### src/rtl/fetch_ctrl.sv
// rtl/fetch_ctrl.sv - instruction-fetch sequencer between the fetch PC and the AXI imem read channels
module fetch_ctrl #(
  parameter int unsigned        ADDR_W   = 32,
  parameter logic [ADDR_W-1:0]  RESET_PC = '0
) (
  input  logic              clk,
  input  logic              rst,

  output logic [ADDR_W-1:0] axi_imem_araddr,
  output logic              axi_imem_arvalid,
  input  logic              axi_imem_arready,
  input  logic [31:0]       axi_imem_rdata,
  input  logic [1:0]        axi_imem_rresp,
  input  logic              axi_imem_rvalid,
  output logic              axi_imem_rready,

  output logic [31:0]       instr_o,
  output logic [ADDR_W-1:0] pc_o,
  output logic              instr_valid_o,
  input  logic              instr_ready_i,

  input  logic              redirect_i,
  input  logic [ADDR_W-1:0] redirect_pc_i,
  output logic              fault_o
);

  typedef enum logic [2:0] {
    S_IDLE    = 3'd0,
    S_AR      = 3'd1,
    S_R       = 3'd2,
    S_HOLD    = 3'd3,
    S_DISCARD = 3'd4,
    S_FAULT   = 3'd5
  } state_t;

  state_t            state_q;
  logic [ADDR_W-1:0] pc_q;
  logic [ADDR_W-1:0] araddr_q;
  logic              arvalid_q;
  logic              rready_q;
  logic [31:0]       instr_q;
  logic [ADDR_W-1:0] pc_out_q;
  logic              instr_valid_q;
  logic              fault_q;
  logic              pend_q;

  logic [ADDR_W-1:0] redir_pc_d;
  logic [ADDR_W-1:0] pc_inc_d;
  logic [ADDR_W-1:0] pc_d;
  logic              accept_d;
  logic              resp_ok_d;

  // The two low target bits are dropped on purpose: fetches are word aligned.
  logic unused_redirect_lsbs;
  assign unused_redirect_lsbs = ^redirect_pc_i[1:0];

  assign redir_pc_d = {redirect_pc_i[ADDR_W-1:2], 2'b00};
  assign pc_inc_d   = pc_q + ADDR_W'(4);
  assign accept_d   = (state_q == S_HOLD) && instr_ready_i;
  assign resp_ok_d  = (axi_imem_rresp == 2'b00);

  // Next fetch PC: a redirect always wins over the sequential advance on accept.
  always_comb begin
    pc_d = pc_q;
    if (redirect_i) begin
      pc_d = redir_pc_d;
    end else if (accept_d) begin
      pc_d = pc_inc_d;
    end
  end

  // Fetch FSM with all outputs registered; araddr is captured on AR entry so a
  // redirect during an unfinished handshake cannot disturb the address on the bus.
  always_ff @(posedge clk or negedge rst) begin
    if (!rst) begin
      state_q       <= S_IDLE;
      pc_q          <= RESET_PC;
      araddr_q      <= '0;
      arvalid_q     <= 1'b0;
      rready_q      <= 1'b0;
      instr_q       <= '0;
      pc_out_q      <= '0;
      instr_valid_q <= 1'b0;
      fault_q       <= 1'b0;
      pend_q        <= 1'b0;
    end else begin
      pc_q <= pc_d;
      case (state_q)
        S_IDLE: begin
          state_q   <= S_AR;
          arvalid_q <= 1'b1;
          araddr_q  <= pc_d;
        end

        S_AR: begin
          if (redirect_i) begin
            pend_q <= 1'b1;
          end
          if (axi_imem_arready) begin
            arvalid_q <= 1'b0;
            rready_q  <= 1'b1;
            state_q   <= (pend_q || redirect_i) ? S_DISCARD : S_R;
          end
        end

        S_R: begin
          if (axi_imem_rvalid) begin
            rready_q <= 1'b0;
            if (redirect_i) begin
              // Beat arrives together with the redirect: drop it and refetch.
              state_q   <= S_AR;
              arvalid_q <= 1'b1;
              araddr_q  <= pc_d;
            end else if (resp_ok_d) begin
              instr_q       <= axi_imem_rdata;
              pc_out_q      <= pc_q;
              instr_valid_q <= 1'b1;
              state_q       <= S_HOLD;
            end else begin
              fault_q <= 1'b1;
              state_q <= S_FAULT;
            end
          end else if (redirect_i) begin
            pend_q  <= 1'b1;
            state_q <= S_DISCARD;
          end
        end

        S_HOLD: begin
          if (redirect_i || instr_ready_i) begin
            instr_valid_q <= 1'b0;
            state_q       <= S_AR;
            arvalid_q     <= 1'b1;
            araddr_q      <= pc_d;
          end
        end

        S_DISCARD: begin
          if (axi_imem_rvalid) begin
            rready_q  <= 1'b0;
            pend_q    <= 1'b0;
            state_q   <= S_AR;
            arvalid_q <= 1'b1;
            araddr_q  <= pc_d;
          end
        end

        S_FAULT: begin
          if (redirect_i) begin
            fault_q   <= 1'b0;
            state_q   <= S_AR;
            arvalid_q <= 1'b1;
            araddr_q  <= pc_d;
          end
        end

        default: begin
          state_q <= S_IDLE;
        end
      endcase
    end
  end

  assign axi_imem_araddr  = araddr_q;
  assign axi_imem_arvalid = arvalid_q;
  assign axi_imem_rready  = rready_q;
  assign instr_o          = instr_q;
  assign pc_o             = pc_out_q;
  assign instr_valid_o    = instr_valid_q;
  assign fault_o          = fault_q;

endmodule
### config.mk
export PLATFORM = ihp-sg13g2
export DESIGN_NAME = fetch_ctrl
export DESIGN_NICKNAME = d
export VERILOG_FILES = /design/src/rtl/fetch_ctrl.sv
export SDC_FILE = /design/constraint.sdc
export NUM_CORES = 1
export LEC_CHECK = 0
export BUFFER_PORTS_ARGS = -buffer_cell sg13g2_buf_2
export CAP_MARGIN = 10
export CORE_ASPECT_RATIO = 0.5
export CORE_MARGIN = 24
export CORE_UTILIZATION = 49
export DETAILED_ROUTE_END_ITERATION = 12
export PLACE_DENSITY = 0.79
export SLEW_MARGIN = 10
export SYNTH_ARGS = -nofsm -noshare
export SYNTH_HDL_FRONTEND = slang
export SYNTH_SLANG_ARGS = --single-unit
### constraint.sdc
create_clock -name clk -period 1.25 [get_ports clk]
set_input_delay 0.1875 -clock clk [delete_from_list [all_inputs] [get_ports clk]]
set_output_delay 0.1875 -clock clk [all_outputs]
set_load 0.05 [all_outputs]
# After elaboration in Yosys (flattened, before gate mapping)
# Index checks and enable logic that the tools add are counted.
# op_classes
muxes	39
bitwise_logic	1
div	0
shift	0
n_reduce_logical	20
n_eq_ne	16
add_sub_neg	1
mul	0
magnitude_cmp	0
# ops
op	n
$mux W32	6
$pmux W32 S5	1
$add A32 B3 Y32 const B	1
$mux W3	9
$reduce_and A5 Y1	4
$pmux W3 S6	1
$mux W1	17
$ne A2 B2 Y1 const B	8
$reduce_and A4 Y1	2
$eq A3 B2 Y1 const B	2
$eq A3 B3 Y1 const B	2
$pmux W1 S2	3
$pmux W1 S6	1
$reduce_and A3 Y1	2
$reduce_bool A2 Y1	3
$reduce_bool A6 Y1	1
$reduce_bool A5 Y1	1
$ne A2 B1 Y1 const B	2
$eq A3 B1 Y1 const B	1
$logic_not A3 Y1	1
$ne A3 B3 Y1 const B	1
$pmux W1 S3	1
$reduce_bool A3 Y1	1
$logic_not A2 Y1	1
other kinds (4)	5
# word_totals
ram_bits	0
latchBits	0
elab_cells	87
reg_bits	136
mem_bits_ro	0
mem_count	0

# Longest topological paths before layout
# Gate-level depths: netlist (run 1).
# depth
word_depth	7
depth_mapped	8
mapped_depth_nobuf	5

# Worst setup path before layout (run 1)
# No wires, ideal clock.
# synth_timing
kind	register -> register
startpoint	reg pc_q[6]
endpoint	reg araddr_q[31] (netlist: axi_imem_araddr[31])
path_stages_with_launch	9
slack_ps	-51
path_buffers	3
setup_ps	117
t_arrival_ps	1184
synth_period_minus_slack_ps	1301
cell_sequence	dfrbpq_1 > buf_8 > nand4_1 > buf_2 > or4_1 > buf_2 > nor4_1 > xor2_1 > a21o_1
# synth_between
elab_chain_cells	6
# synth_lines
element	line_no	source
start: declaration	37	logic [ADDR_W-1:0] pc_q;
start signal: assignment	87	pc_q <= pc_d;
$add A32 B3 Y32 *	58	assign pc_inc_d = pc_q + ADDR_W'(4);
$mux W32 *	67	end else if (accept_d) begin
$mux W32 *	65	if (redirect_i) begin
$mux W32	109, 149	
$mux W32	107	if (axi_imem_rvalid) begin
$pmux W32 S5 *	88	case (state_q)
end signal: assignment	92	araddr_q <= pc_d;
end signal: assignment	113	araddr_q <= pc_d;
end signal: assignment	153	araddr_q <= pc_d;
end: declaration	38	logic [ADDR_W-1:0] araddr_q;
# Mark *: on every way between the ends. The rest lies on a longest branch, timed or not. The select of a mux whose other input is x is not followed.
# A chain may end at the register's enable or synchronous reset.

# Final worst setup path (run 1)
# layout_timing
startpoint	reg state_q[1]
endpoint	reg araddr_q[30] (netlist: axi_imem_araddr[30])
# layout_between
elab_chain_cells	7
# layout_lines
element	line_no	source
start: declaration	36	state_t state_q;
start signal: assignment	102	state_q <= (pend_q || redirect_i) ? S_DISCARD : S_R;
$eq A3 B2 Y1	59, 88	
$logic_and A1 B1 Y1	59	assign accept_d = (state_q == S_HOLD) && instr_ready_i;
$mux W32	67	
$mux W32	65	
$mux W32	109, 149	
$mux W32	107	
$pmux W32 S5	88	
# Parallel ways exist; a longest one is shown, timed or not. The select of a mux whose other input is x is not followed.

==> results of run 1 <==
## report_power, final
| part | internal, W | switching (W) |
|---|---|---|
| Clock | 0.00381 | 0.00160 |
| Sequential | 0.00720 | 0.000378 |
| Combinational | 0.00221 | 0.00311 |
## worst paths after layout
check	from	end	slack (ns)	cells past startpoint
min reg2reg	pc_q[1]	pc_q[1]	0.29	1
min	redirect_pc_i[8]	pc_q[8]	0.02	3
max reg2reg	state_q[1]	axi_imem_araddr[30]	-0.25	10
min in group asynchronous	rst	instr_o[1]	0.20	2
max	state_q[1]	axi_imem_araddr[30]	-0.25	10
max in group asynchronous	rst	axi_imem_araddr[5]	0.71	3
## repair_timing
item                                   CTS  global route
setup endpoints to repair              106           122
gates resized for setup                 56            45
endpoints found under the hold margin   19             7
setup buffers                           35            21
pin swaps                               28            32
hold buffers                            19             7
## cells in the final DEF, fill, tap and decap left out, drive strengths merged, types with 9 or more instances in the layout
| cell type | n |
|---|---|
| o21ai | 29 |
| inv | 30 |
| buf | 399 |
| nand2 | 39 |
| dlygate4sd3 | 26 |
| nor3 | 19 |
| dfrbpq | 136 |
| a21o | 9 |
| nand4 | 26 |
| nor2b | 10 |
| mux2 | 88 |
| xnor2 | 14 |
| nor4 | 11 |
| nor2 | 21 |
| nand3 | 21 |
| a21oi | 22 |
## layout make-up
cell class / instances / area share (%)
clock inverters: 8 / 0.255
multi-input cells: 363 / 26.4
clock buffers: 49 / 8.82
repair buffers: 376 / 24.7
flip-flops and latches: 136 / 39.1
inverters: 22 / 0.702
## per-stage QoR
step	instances	setup TNS (ns)	setup WS, ns	hold slack, ns
5_1_grt	954	-9.64	-0.268	0.000581
4_1_cts	933	-2.65	-0.0840	0.000178
6_report	954	-7.08	-0.250	0.0214
2_1_floorplan	564	0	0.000214	0.266
3_5_place_dp	825	-6.43	-0.320	0.285
3_3_place_gp	824	-2.11	-0.0602	0.276
## synthesized netlist by cell type (all sizes together)
master | n | area, um^2
a21oi | 22 | 200
nor3 | 19 | 180
mux2 | 88 | 1600
or2 | 4 | 36.3
nand3 | 21 | 191
nand4 | 26 | 283
xor2 | 3 | 43.5
nand2b | 6 | 54.4
nor2 | 21 | 160
buf | 43 | 414
or3 | 6 | 76.2
dfrbpq | 136 | 6660
nand3b | 2 | 25.4
a21o | 9 | 114
inv | 22 | 120
nand2 | 39 | 283
xnor2 | 14 | 203
a221oi | 8 | 116
or4 | 6 | 87.1
a22oi | 6 | 65.1
o21ai | 29 | 263
nor4 | 11 | 152
and3 | 3 | 38.1
nor2b | 10 | 90.7
and4 | 3 | 43.5
and2 | 7 | 63.5
## layer usage
layer   global-route usage [%]  wire length [um]
Metal5                       0                69
Metal3                    12.0             11800
Metal2                    27.6             18600
Metal4                   0.576              3220
## flip-flops by register name, indices dropped and copies added, names as in the netlist, 3 cells and up
| signal | flops |
|---|---|
| state_q | 3 |
| pc_o | 32 |
| pc_q | 32 |
| axi_imem_araddr | 32 |
| instr_o | 32 |
## worst register-to-register path, delay by kind of cell (launching register included)
family,cells,stage delay [ns]
buf+inv,5,0.50
simple gates,1,0.09
compound gates,4,0.59
flops,1,0.20
## kinds of logic after synthesis
family / Yosys count / share of synthesized area (%)
muxes: 88 / 13.8
buffers and inverters: 65 / 4.61
AOI/OAI and AO/OA: 74 / 6.56
DFF: 136 / 57.6
xor gates and xnor gates: 17 / 2.13
and+or+nand+nor: 184 / 15.3
==> metrics.md, run 1 <==
| Metric | Value |
|---|---|
| Number of global-route vias before repair | `5888` |
| IO Count | `172` |
| Synth Warn # | `1` |
| Crit path kind | `reg2reg` |
| Max stage delay on crit path | `0.30 ns` |
| Die height | `157 um` |
| Residual DRC | `0` |
| Crit-path cells | `buf_8 -> buf_8 -> o21ai_1 -> a221oi_1 -> buf_2 -> buf_1 -> buf_1 -> nor3_1 -> a21oi_1 -> a21o_1` |
| Setup ws final | `-0.250 ns` |
| IO Port Bufs | `169` |
| Total core area | `23000 um^2` |
| Buffers and inverters on the worst path | `5` |
| Synth cell types | `32` |
| Status | `finished with violations` |
| Crit. End Element | `flip-flop` |
| Worst-Margin Slew | `0.287 ns` |
| H-tree levels | `5` |
| CTS tree | `done` |
| Sequential-to-total area share from yosys stat | `57.6%` |
| Final Critical Period | `1.50 ns` |
| Top fanout value on the critical path | `4` |
| Site Rows | `28` |
| Hold/Removal Path Class | `in2reg` |
| Ratio of final minimum period to clock period | `120%` |
| IR drop worst, VDD | `19000 uV` |
| Share of cells above drive strength 1 | `32.7%` |
| Post-layout util | `74.3%` |
| Clock Latency Late Sink | `0.37 ns` |
| Tapcells | `0` |
| PwrDens | `1070 nW/um^2` |
| Avg Cell Area, Syn | `20.5 um^2` |
| Avg WL per Cell | `35.3 um` |
| Post-route ant nets | `0` |
| WP data required | `1.49 ns` |
| Iter 0 DRT Violations | `759` |
| Final setup vio count | `64` |
| TritonCTS sink count | `136` |
| Final hold vios | `0` |
| Layout area overhead | `47.5%` |
| Drt via density | `6.71` |
| Total power draw | `0.0183 W` |
| LEAKAGE | `563 nW` |
| Synthesized cell area | `11600 um^2` |
| Fin. max-slew vios | `0` |
| DR pass1 iterations | `5` |
| Worst Path Arrival | `1.74 ns` |
| Crit path max-delay cell type | `a221oi_1` |
| Top cell family by delay on the critical path | `compound AO/OA/AOI/OAI gates` |
| TritonCTS Buffers | `49` |
| Seq. cell area | `6670 um^2` |
| Cell Area, Placed | `13900 um^2` |
| Layout Nets | `1020` |
| Max-slew headroom | `88.5%` |
| Footprint of the multi-input gates | `4500 um^2` |
| Failing checks | `max-fanout violations, negative setup slack` |
| Post-route cell area | `17100 um^2` |
| Gpl congestion | `0.503` |
| Total GRT Usage | `9.57%` |
| Startpoint types | `flip-flop` |
| Clk pin slew, worst setup/hold paths | `0.03 ns` |
| MaxCap Viol Count | `0` |
| FF+latch count, synth | `136` |
| F_max | `0.667 GHz` |
| Largest net degree at the start of global routing | `17` |
| Clock Skews | `0.0161 ns` |
| Die Span X | `265 um` |
| Max-fanout violation count | `1` |
| Longest Clk Path Bufs | `3` |
| Total global routing overflow | `0` |
| # diodes | `0` |
| Clock Root Buffer | `buf_8` |
| Hpwl dp | `21.4 mm` |
| Die Area | `41500 um^2` |
| Via count | `6404` |
| RSZ-0062 raised after global routing | `true` |
| Syn nets | `636` |
| Starting density of the core | `50.3%` |
| Aggregate routed wire length | `33.6 mm` |
| Filler cells | `801` |
| Syn Inst Count | `564` |
| Initial antenna violation count | `0` |
| Global-route wire length before repair | `45.0 mm` |
Power figures use the tool's default switching activity.
==> run 2: changes to the inputs <==
--- a/config.mk
+++ b/config.mk
@@ -12,6 +12,7 @@
 export CORE_UTILIZATION = 49
 export DETAILED_ROUTE_END_ITERATION = 12
 export PLACE_DENSITY = 0.79
+export REMOVE_ABC_BUFFERS = 1
 export SLEW_MARGIN = 10
 export SYNTH_ARGS = -nofsm -noshare
 export SYNTH_HDL_FRONTEND = slang
==> metrics.md, run 2 (synthesized netlist as in run 1, its figures left out) <==
| Metric | Value |
|---|---|
| Worst r2r path cells | `9 (-1)` |
| Hold/Removal Path Class | `in2reg` |
| Final Critical Period | `1.43 ns (-0.0654 ns)` |
| Initial antenna violation count | `0 (unchanged)` |
| Worst r2r dst | `pc_q[27]` |
| Filler cells | `865 (+8.0%)` |
| Clock Skews | `0.0121 ns (-0.00404 ns)` |
| # diodes | `0 (unchanged)` |
| Clock Root Buffer | `buf_8` |
| RSZ-0062 raised after global routing | `true` |
| Iter 0 DRT Violations | `558 (-26%)` |
| Max-fanout violation count | `1 (unchanged)` |
| Gpl congestion | `0.498 (-1.0%)` |
| Total GRT Usage | `9.03% (-0.55 points)` |
| Worst Path Arrival | `1.68 ns (-0.06 ns)` |
| Max-slew headroom | `90.4% (+1.9 points)` |
| Post-route ant nets | `0 (unchanged)` |
| Layout Nets | `1011 (-0.88%)` |
| Global-route wire length before repair | `43.0 mm (-4.4%)` |
| Number of global-route vias before repair | `5757 (-2.2%)` |
| H-tree levels | `5 (unchanged)` |
| TritonCTS Buffers | `49 (unchanged)` |
| Total power draw | `0.0177 W (-3.6%)` |
| Setup ws final | `-0.185 ns (+0.0654 ns)` |
| Hold Path Depth | `3 (unchanged)` |
| Final hold vios | `0 (unchanged)` |
| Post-layout util | `72.4% (-1.9 points)` |
| Worst-Margin Slew | `0.241 ns (-0.0464 ns)` |
| Clk pin slew, worst setup/hold paths | `0.02 ns (about the same)` |
| Crit. End Element | `flip-flop` |
| Residual DRC | `0 (unchanged)` |
| Worst R2R Setup Slack | `-0.18 ns (+0.07 ns)` |
| Die Area | `41500 um^2 (unchanged)` |
| Starting density of the core | `50.3% (unchanged)` |
| Drt via density | `6.37 (-5.1%)` |
| Startpoint types | `flip-flop` |
| Clock Latency Late Sink | `0.37 ns (about the same)` |
| LEAKAGE | `570 nW (+1.3%)` |
| WP data required | `1.49 ns (about the same)` |
| Total core area | `23000 um^2 (unchanged)` |
| PwrDens | `1060 nW/um^2 (-1.1%)` |
| Failing checks | `max-fanout violations, negative setup slack` |
| TritonCTS sink count | `136 (unchanged)` |
| CTS tree | `done` |
| Fin. max-slew vios | `0 (unchanged)` |
| Aggregate routed wire length | `30.8 mm (-8.5%)` |
| Avg WL per Cell | `32.5 um (-7.7%)` |
| Crit path kind | `reg2reg` |
| DR pass1 iterations | `5 (unchanged)` |
| Hpwl dp | `21.3 mm (-0.20%)` |
| Longest Clk Path Bufs | `3 (unchanged)` |
| Die height | `157 um (unchanged)` |
| Total global routing overflow | `0 (unchanged)` |
| Status | `finished with violations` |
| WHS Endpoint | `pc_q[7]` |
| Tapcells | `0 (unchanged)` |
| IO Port Bufs | `169 (unchanged)` |
| Ratio of final minimum period to clock period | `115% (-5.2 points)` |
| Top fanout value on the critical path | `5 (+1)` |
| Commonest non-fill, non-tap cells in the layout | `buf_2, dfrbpq_1, buf_1` |
| IR drop worst, VDD | `15100 uV (-21%)` |
| Site Rows | `28 (unchanged)` |
| MaxCap Viol Count | `0 (unchanged)` |
| IO Count | `172 (unchanged)` |
| Largest net degree at the start of global routing | `17 (unchanged)` |
| Die Span X | `265 um (unchanged)` |
| F_max | `0.697 GHz (+4.6%)` |
| Worst Hold Launch | `redirect_pc_i[7]` |
| Final setup vio count | `33 (-48%)` |
| R2r startpoint | `pc_q[18]` |
| Commonest non-fill, non-tap cell in the layout | `buf_2` |
| Via count | `6017 (-6.0%)` |
| Layout area overhead | `43.8%` |
| Share of cells above drive strength 1 | `33.7% (+0.95 points)` |
==> run 2: final cells by class <==
cell class                 count  area [um^2]  area share (%)
clock buffer                  49         1500            9.05
clock inverter                 8         43.5           0.262
inverter                      22          120           0.720
multi-input combinational    363         4510            27.1
sequential                   136         6670            40.1
timing repair buffer         367         3780            22.7
==> run 2: per-layer routing <==
| layer | track usage, % | vias up | wire length [um] | share of wire (%) |
|---|---|---|---|---|
| Metal3 | 12.1 | 265 | 11300 | 37 |
| Metal4 | 0.501 | 7 | 1630 | 5.3 |
| Metal1 | - | 2877 | - | - |
| Metal2 | 25.1 | 2868 | 17800 | 58 |
| Metal5 | 0 | - | 46 | 0.15 |
==> run 2: power by group <==
| part | switching, W | internal (W) |
|---|---|---|
| Sequential | 0.000358 | 0.00720 |
| Combinational | 0.00284 | 0.00185 |
| Clock | 0.00160 | 0.00381 |
| Total | 0.00480 | 0.0129 |
==> run 2: timing repair <==
action	CTS	global route
hold buffers	11	21
endpoints found under the hold margin	11	21
setup buffers	16	23
endpoints found under the setup margin	72	84
gates resized for setup	27	37
pin swaps	28	34
==> run 2: worst max path at each step <==
stage,startpoint,end,slack [ns]
floorplan,state_q[1],instr_o[0],-1.84
finish,pc_q[18],pc_q[27],-0.18
detailed placement,instr_ready_i,axi_imem_araddr[26],-0.13
global placement,instr_ready_i,axi_imem_araddr[26],-0.12
global route,pc_q[18],axi_imem_araddr[26],-0.25
CTS,state_q[2],pc_q[25],-0.11
==> run 2: worst max-delay path: stages, from the launching register on <==
cell,delay (ns)
dfrbpq_1,0.19
nand3_1,0.16
buf_1,0.12
nor4_2,0.17
buf_2,0.14
buf_1,0.09
nand4_1,0.08
buf_2,0.11
xnor2_1,0.12
mux2_1,0.13
==> run 2: through the flow <==
stage               cells  instance area, um^2  setup WS (ns)  hold slack (ns)  setup TNS [ns]
floorplan             521                11100          -1.84            0.249         -133.09
global placement      820                13900         -0.123            0.274           -2.63
detailed placement    822                13900         -0.130            0.279           -3.68
CTS                   906                16000         -0.113          0.00133           -1.88
global route          945                16600         -0.252         0.000370           -5.71
finish                945                16600         -0.185           0.0233           -3.02
==> run 3: changes to the inputs <==
--- a/config.mk
+++ b/config.mk
@@ -5,13 +5,14 @@
 export SDC_FILE = /design/constraint.sdc
 export NUM_CORES = 1
 export LEC_CHECK = 0
+export ABC_AREA = 1
 export BUFFER_PORTS_ARGS = -buffer_cell sg13g2_buf_2
 export CAP_MARGIN = 10
 export CORE_ASPECT_RATIO = 0.5
 export CORE_MARGIN = 24
-export CORE_UTILIZATION = 49
+export CORE_UTILIZATION = 53
 export DETAILED_ROUTE_END_ITERATION = 12
-export PLACE_DENSITY = 0.79
+export PLACE_DENSITY = 0.82
 export REMOVE_ABC_BUFFERS = 1
 export SLEW_MARGIN = 10
 export SYNTH_ARGS = -nofsm -noshare
==> constraint.sdc (replaced) <==
create_clock -name clk -period 1.5 [get_ports clk]
set_input_delay 0.225 -clock clk [delete_from_list [all_inputs] [get_ports clk]]
set_output_delay 0.225 -clock clk [all_outputs]
set_load 0.05 [all_outputs]
==> metrics.md, run 3 <==
| Metric | Value |
|---|---|
| CP endpoint | `pc_q[21]` |
| Failing checks | `max-fanout violations, negative setup slack` |
| Top fanout value on the critical path | `4 (-1)` |
| Hold/Removal Path Class | `in2reg` |
| Layout Nets | `976 (-3.5%)` |
| RSZ-0062 raised after global routing | `true` |
| Metal2 Wirelength | `17.1 mm (-3.4%)` |
| Synthesized cell area | `10800 um^2 (-6.6%)` |
| Starting density of the core | `54.5% (+4.1 points)` |
| Residual DRC | `0 (unchanged)` |
| Commonest cells in the netlist | `dfrbpq_1, nand2_1, inv_1, mux2_1, o21ai_1` |
| Worst setup startpoint | `pc_q[2]` |
| Global-route wire length before repair | `42.7 mm (-0.60%)` |
| Commonest non-fill, non-tap cells in the layout | `buf_2, dfrbpq_1, buf_1` |
| IR drop worst, VDD | `19700 uV (+30%)` |
| Comb power frac | `29.7% (+3.2 points)` |
| Sw power | `0.00507 W (+5.7%)` |
| Count leader, synth | `dfrbpq_1` |
| Tapcells | `0 (unchanged)` |
| Worst-Margin Slew | `0.284 ns (+0.0432 ns)` |
| R2r startpoint | `pc_q[2]` |
| Cell Area, Placed | `13000 um^2 (-6.7%)` |
| Final setup vio count | `52 (+58%)` |
| Fin. max-slew vios | `0 (unchanged)` |
| TritonCTS sink count | `136 (unchanged)` |
| MaxCap Viol Count | `0 (unchanged)` |
| LEAKAGE | `452 nW (-21%)` |
| TritonCTS Buffers | `49 (unchanged)` |
| Metal4 wire length | `3.53 mm (+120%)` |
| Startpoint types | `flip-flop` |
| Clock Skews | `0.00656 ns (-0.00551 ns)` |
| H-tree levels | `5 (unchanged)` |
| # diodes | `0 (unchanged)` |
| Synth top area cells | `dfrbpq_1, mux2_1, nand2_1` |
| Internal power | `0.0114 W (-11%)` |
| Setup ws final | `-0.656 ns (-0.471 ns)` |
| Initial antenna violation count | `0 (unchanged)` |
| Post-layout util | `75.9% (+3.5 points)` |
| Via count | `5993 (-0.40%)` |
| Iter 0 DRT Violations | `672 (+20%)` |
| Clock share of power | `27.8% (-2.9 points)` |
| WP data required | `1.75 ns (+0.26 ns)` |
| Setup TNS | `-17.74 ns (-14.72 ns)` |
| Total core area | `19800 um^2 (-14%)` |
| Crit. End Element | `flip-flop` |
| CTS tree | `done` |
| Final hold vios | `0 (unchanged)` |
| Net Sw Frac | `30.8% (+3.6 points)` |
| Hpwl dp | `19.6 mm (-8.0%)` |
| Post-CTS Hold Buffers | `0 (-11)` |
| Clock Latency Late Sink | `0.37 ns (about the same)` |
| Worst R2R Setup Slack | `-0.66 ns (-0.47 ns)` |
| Die Span X | `250 um (-5.8%)` |
| Sequential power share | `42.6% (-0.2 points)` |
| Layout area overhead | `39.3%` |
| Avg WL per Cell | `35.0 um (+7.6%)` |
| Clk pin slew, worst setup/hold paths | `0.03 ns (about the same)` |
| Sequential-to-total area share from yosys stat | `61.7% (+4.1 points)` |
| IO Count | `172 (unchanged)` |
| Number of global-route vias before repair | `5552 (-3.6%)` |
| Clock Root Buffer | `buf_8` |
| Ratio of final minimum period to clock period | `144% (+29 points)` |
| Post-route ant nets | `0 (unchanged)` |
| Synth cell types | `27 (-16%)` |
| IO Port Bufs | `169 (unchanged)` |
| Max-slew headroom | `88.7% (-1.7 points)` |
| Post-route cell area | `15000 um^2 (-9.5%)` |
| Crit path kind | `reg2reg` |
| Layout Cells excl Fill | `910 (-3.7%)` |
| Area leader, netlist | `dfrbpq_1` |
| Die height | `149 um (-4.9%)` |
| PwrDens | `1100 nW/um^2 (+3.3%)` |
| Largest net degree at the start of global routing | `17 (unchanged)` |
| Commonest non-fill, non-tap cell in the layout | `buf_2` |
| Worst r2r path cells | `15 (+6)` |
| Aggregate routed wire length | `31.9 mm (+3.6%)` |
| FF+latch count, synth | `136 (unchanged)` |
| Max-fanout violation count | `1 (unchanged)` |
| Yosys top cell area share | `61.7% (+4.1 points)` |
| F_max | `0.464 GHz (-33%)` |
| Longest Clk Path Bufs | `3 (unchanged)` |
| Die Area | `37200 um^2 (-10%)` |
| Filler cells | `692 (-20%)` |
| Gpl congestion | `0.526 (+5.7%)` |
| Worst r2r dst | `pc_q[21]` |
| Avg Cell Area, Syn | `19.1 um^2 (-7.0%)` |
| Metal3 wire length | `11.1 mm (-1.8%)` |
| Primary FF master, synth | `dfrbpq_1` |
| Total GRT Usage | `10.2% (+1.1 points)` |
| Status | `finished with violations` |
| Worst Path Arrival | `2.40 ns (+0.72 ns)` |
| Drt via density | `6.59 (+3.4%)` |
| DP Cell Count | `819 (-0.36%)` |
| Final Critical Period | `2.16 ns (+0.721 ns)` |
| DR pass1 iterations | `5 (unchanged)` |
| Site Rows | `26 (-7.1%)` |
| Syn Inst Count | `566 (+0.35%)` |
| Total global routing overflow | `0 (unchanged)` |
| Share of cells above drive strength 1 | `32.5% (-1.1 points)` |
| Synth Warn # | `1 (unchanged)` |
run 3: worst min-delay path by stage:
| stage | from | end | slack (ns) | cells past startpoint |
|---|---|---|---|---|
| after floorplan | pc_q[0] | pc_q[0] | 0.26 | 2 |
| after global placement | pc_o[0] | pc_o[0] | 0.28 | 2 |
| after detailed placement | pc_o[0] | pc_o[0] | 0.28 | 2 |
| after CTS | axi_imem_rdata[22] | instr_o[22] | 0.04 | 2 |
| after global routing | axi_imem_rdata[13] | instr_o[13] | 0.03 | 2 |
| final | axi_imem_rdata[0] | instr_o[0] | 0.05 | 2 |
run 3: stage by stage:
step,worst slack [ns],hold WS (ns),power [W]
after detailed placement,-0.322,0.282,0.0117
after global placement,-0.240,0.277,0.0115
after CTS,-0.284,0.0382,0.0162
final,-0.656,0.0529,0.0165
after floorplan,-2.92,0.259,0.00999
after global routing,-0.721,0.0288,0.0170
run 3: power by group through the flow:
| stage | clock network, W | registers (W) | logic, W |
|---|---|---|---|
| finish | 0.00458 | 0.00702 | 0.00489 |
| floorplan | 0 | 0.00864 | 0.00136 |
| CTS | 0.00451 | 0.00698 | 0.00472 |
| global route | 0.00476 | 0.00710 | 0.00515 |
| detailed placement | 0 | 0.00699 | 0.00467 |
| global placement | 0 | 0.00697 | 0.00457 |
run 3: area by class of cell:
type	instances	area, um^2	share of cell area [%]
flip-flops and latches	136	6660	44.3
multi-input cells	336	3680	24.5
repair buffers	313	2760	18.3
clock buffers	49	1500	10.0
inverters	68	390	2.59
clock inverters	8	43.5	0.289
run 3: kinds of logic after synthesis:
logic type	after synthesis	share of synthesized area [%]
buffers and inverters	94	5.61
XOR/XNOR	8	1.08
flip-flops	136	61.7
AO/OA/AOI/OAI	83	7.18
AND/OR/NAND/NOR	183	14.0
multiplexers	62	10.4
run 3: layer usage:
layer	part of all wire (%)	track usage [%]	up-vias
Metal5	0.25	0	-
Metal4	11	1.46	20
Metal3	35	13.1	458
Metal1	-	-	2666
Metal2	54	28.0	2849
run 3: repair_timing:
action                                  4_1_cts  5_1_grt
pin swaps                                    10       24
gates cloned                                  0        0
setup buffers                                26       29
gates resized for setup                      23       29
endpoints found under the hold margin         0        0
endpoints found under the setup margin       49      121
run 3: worst max-delay path, cell delays in order, from the launching register on:
cell	delay, ns
dfrbpq_1	0.21
inv_1	0.12
nor3_2	0.12
nand4_1	0.17
buf_4	0.13
nor3_2	0.09
nand4_1	0.22
nor3_2	0.18
buf_1	0.14
buf_8	0.09
buf_8	0.07
a21oi_2	0.06
buf_1	0.10
a22oi_1	0.17
buf_1	0.12
inv_1	0.03
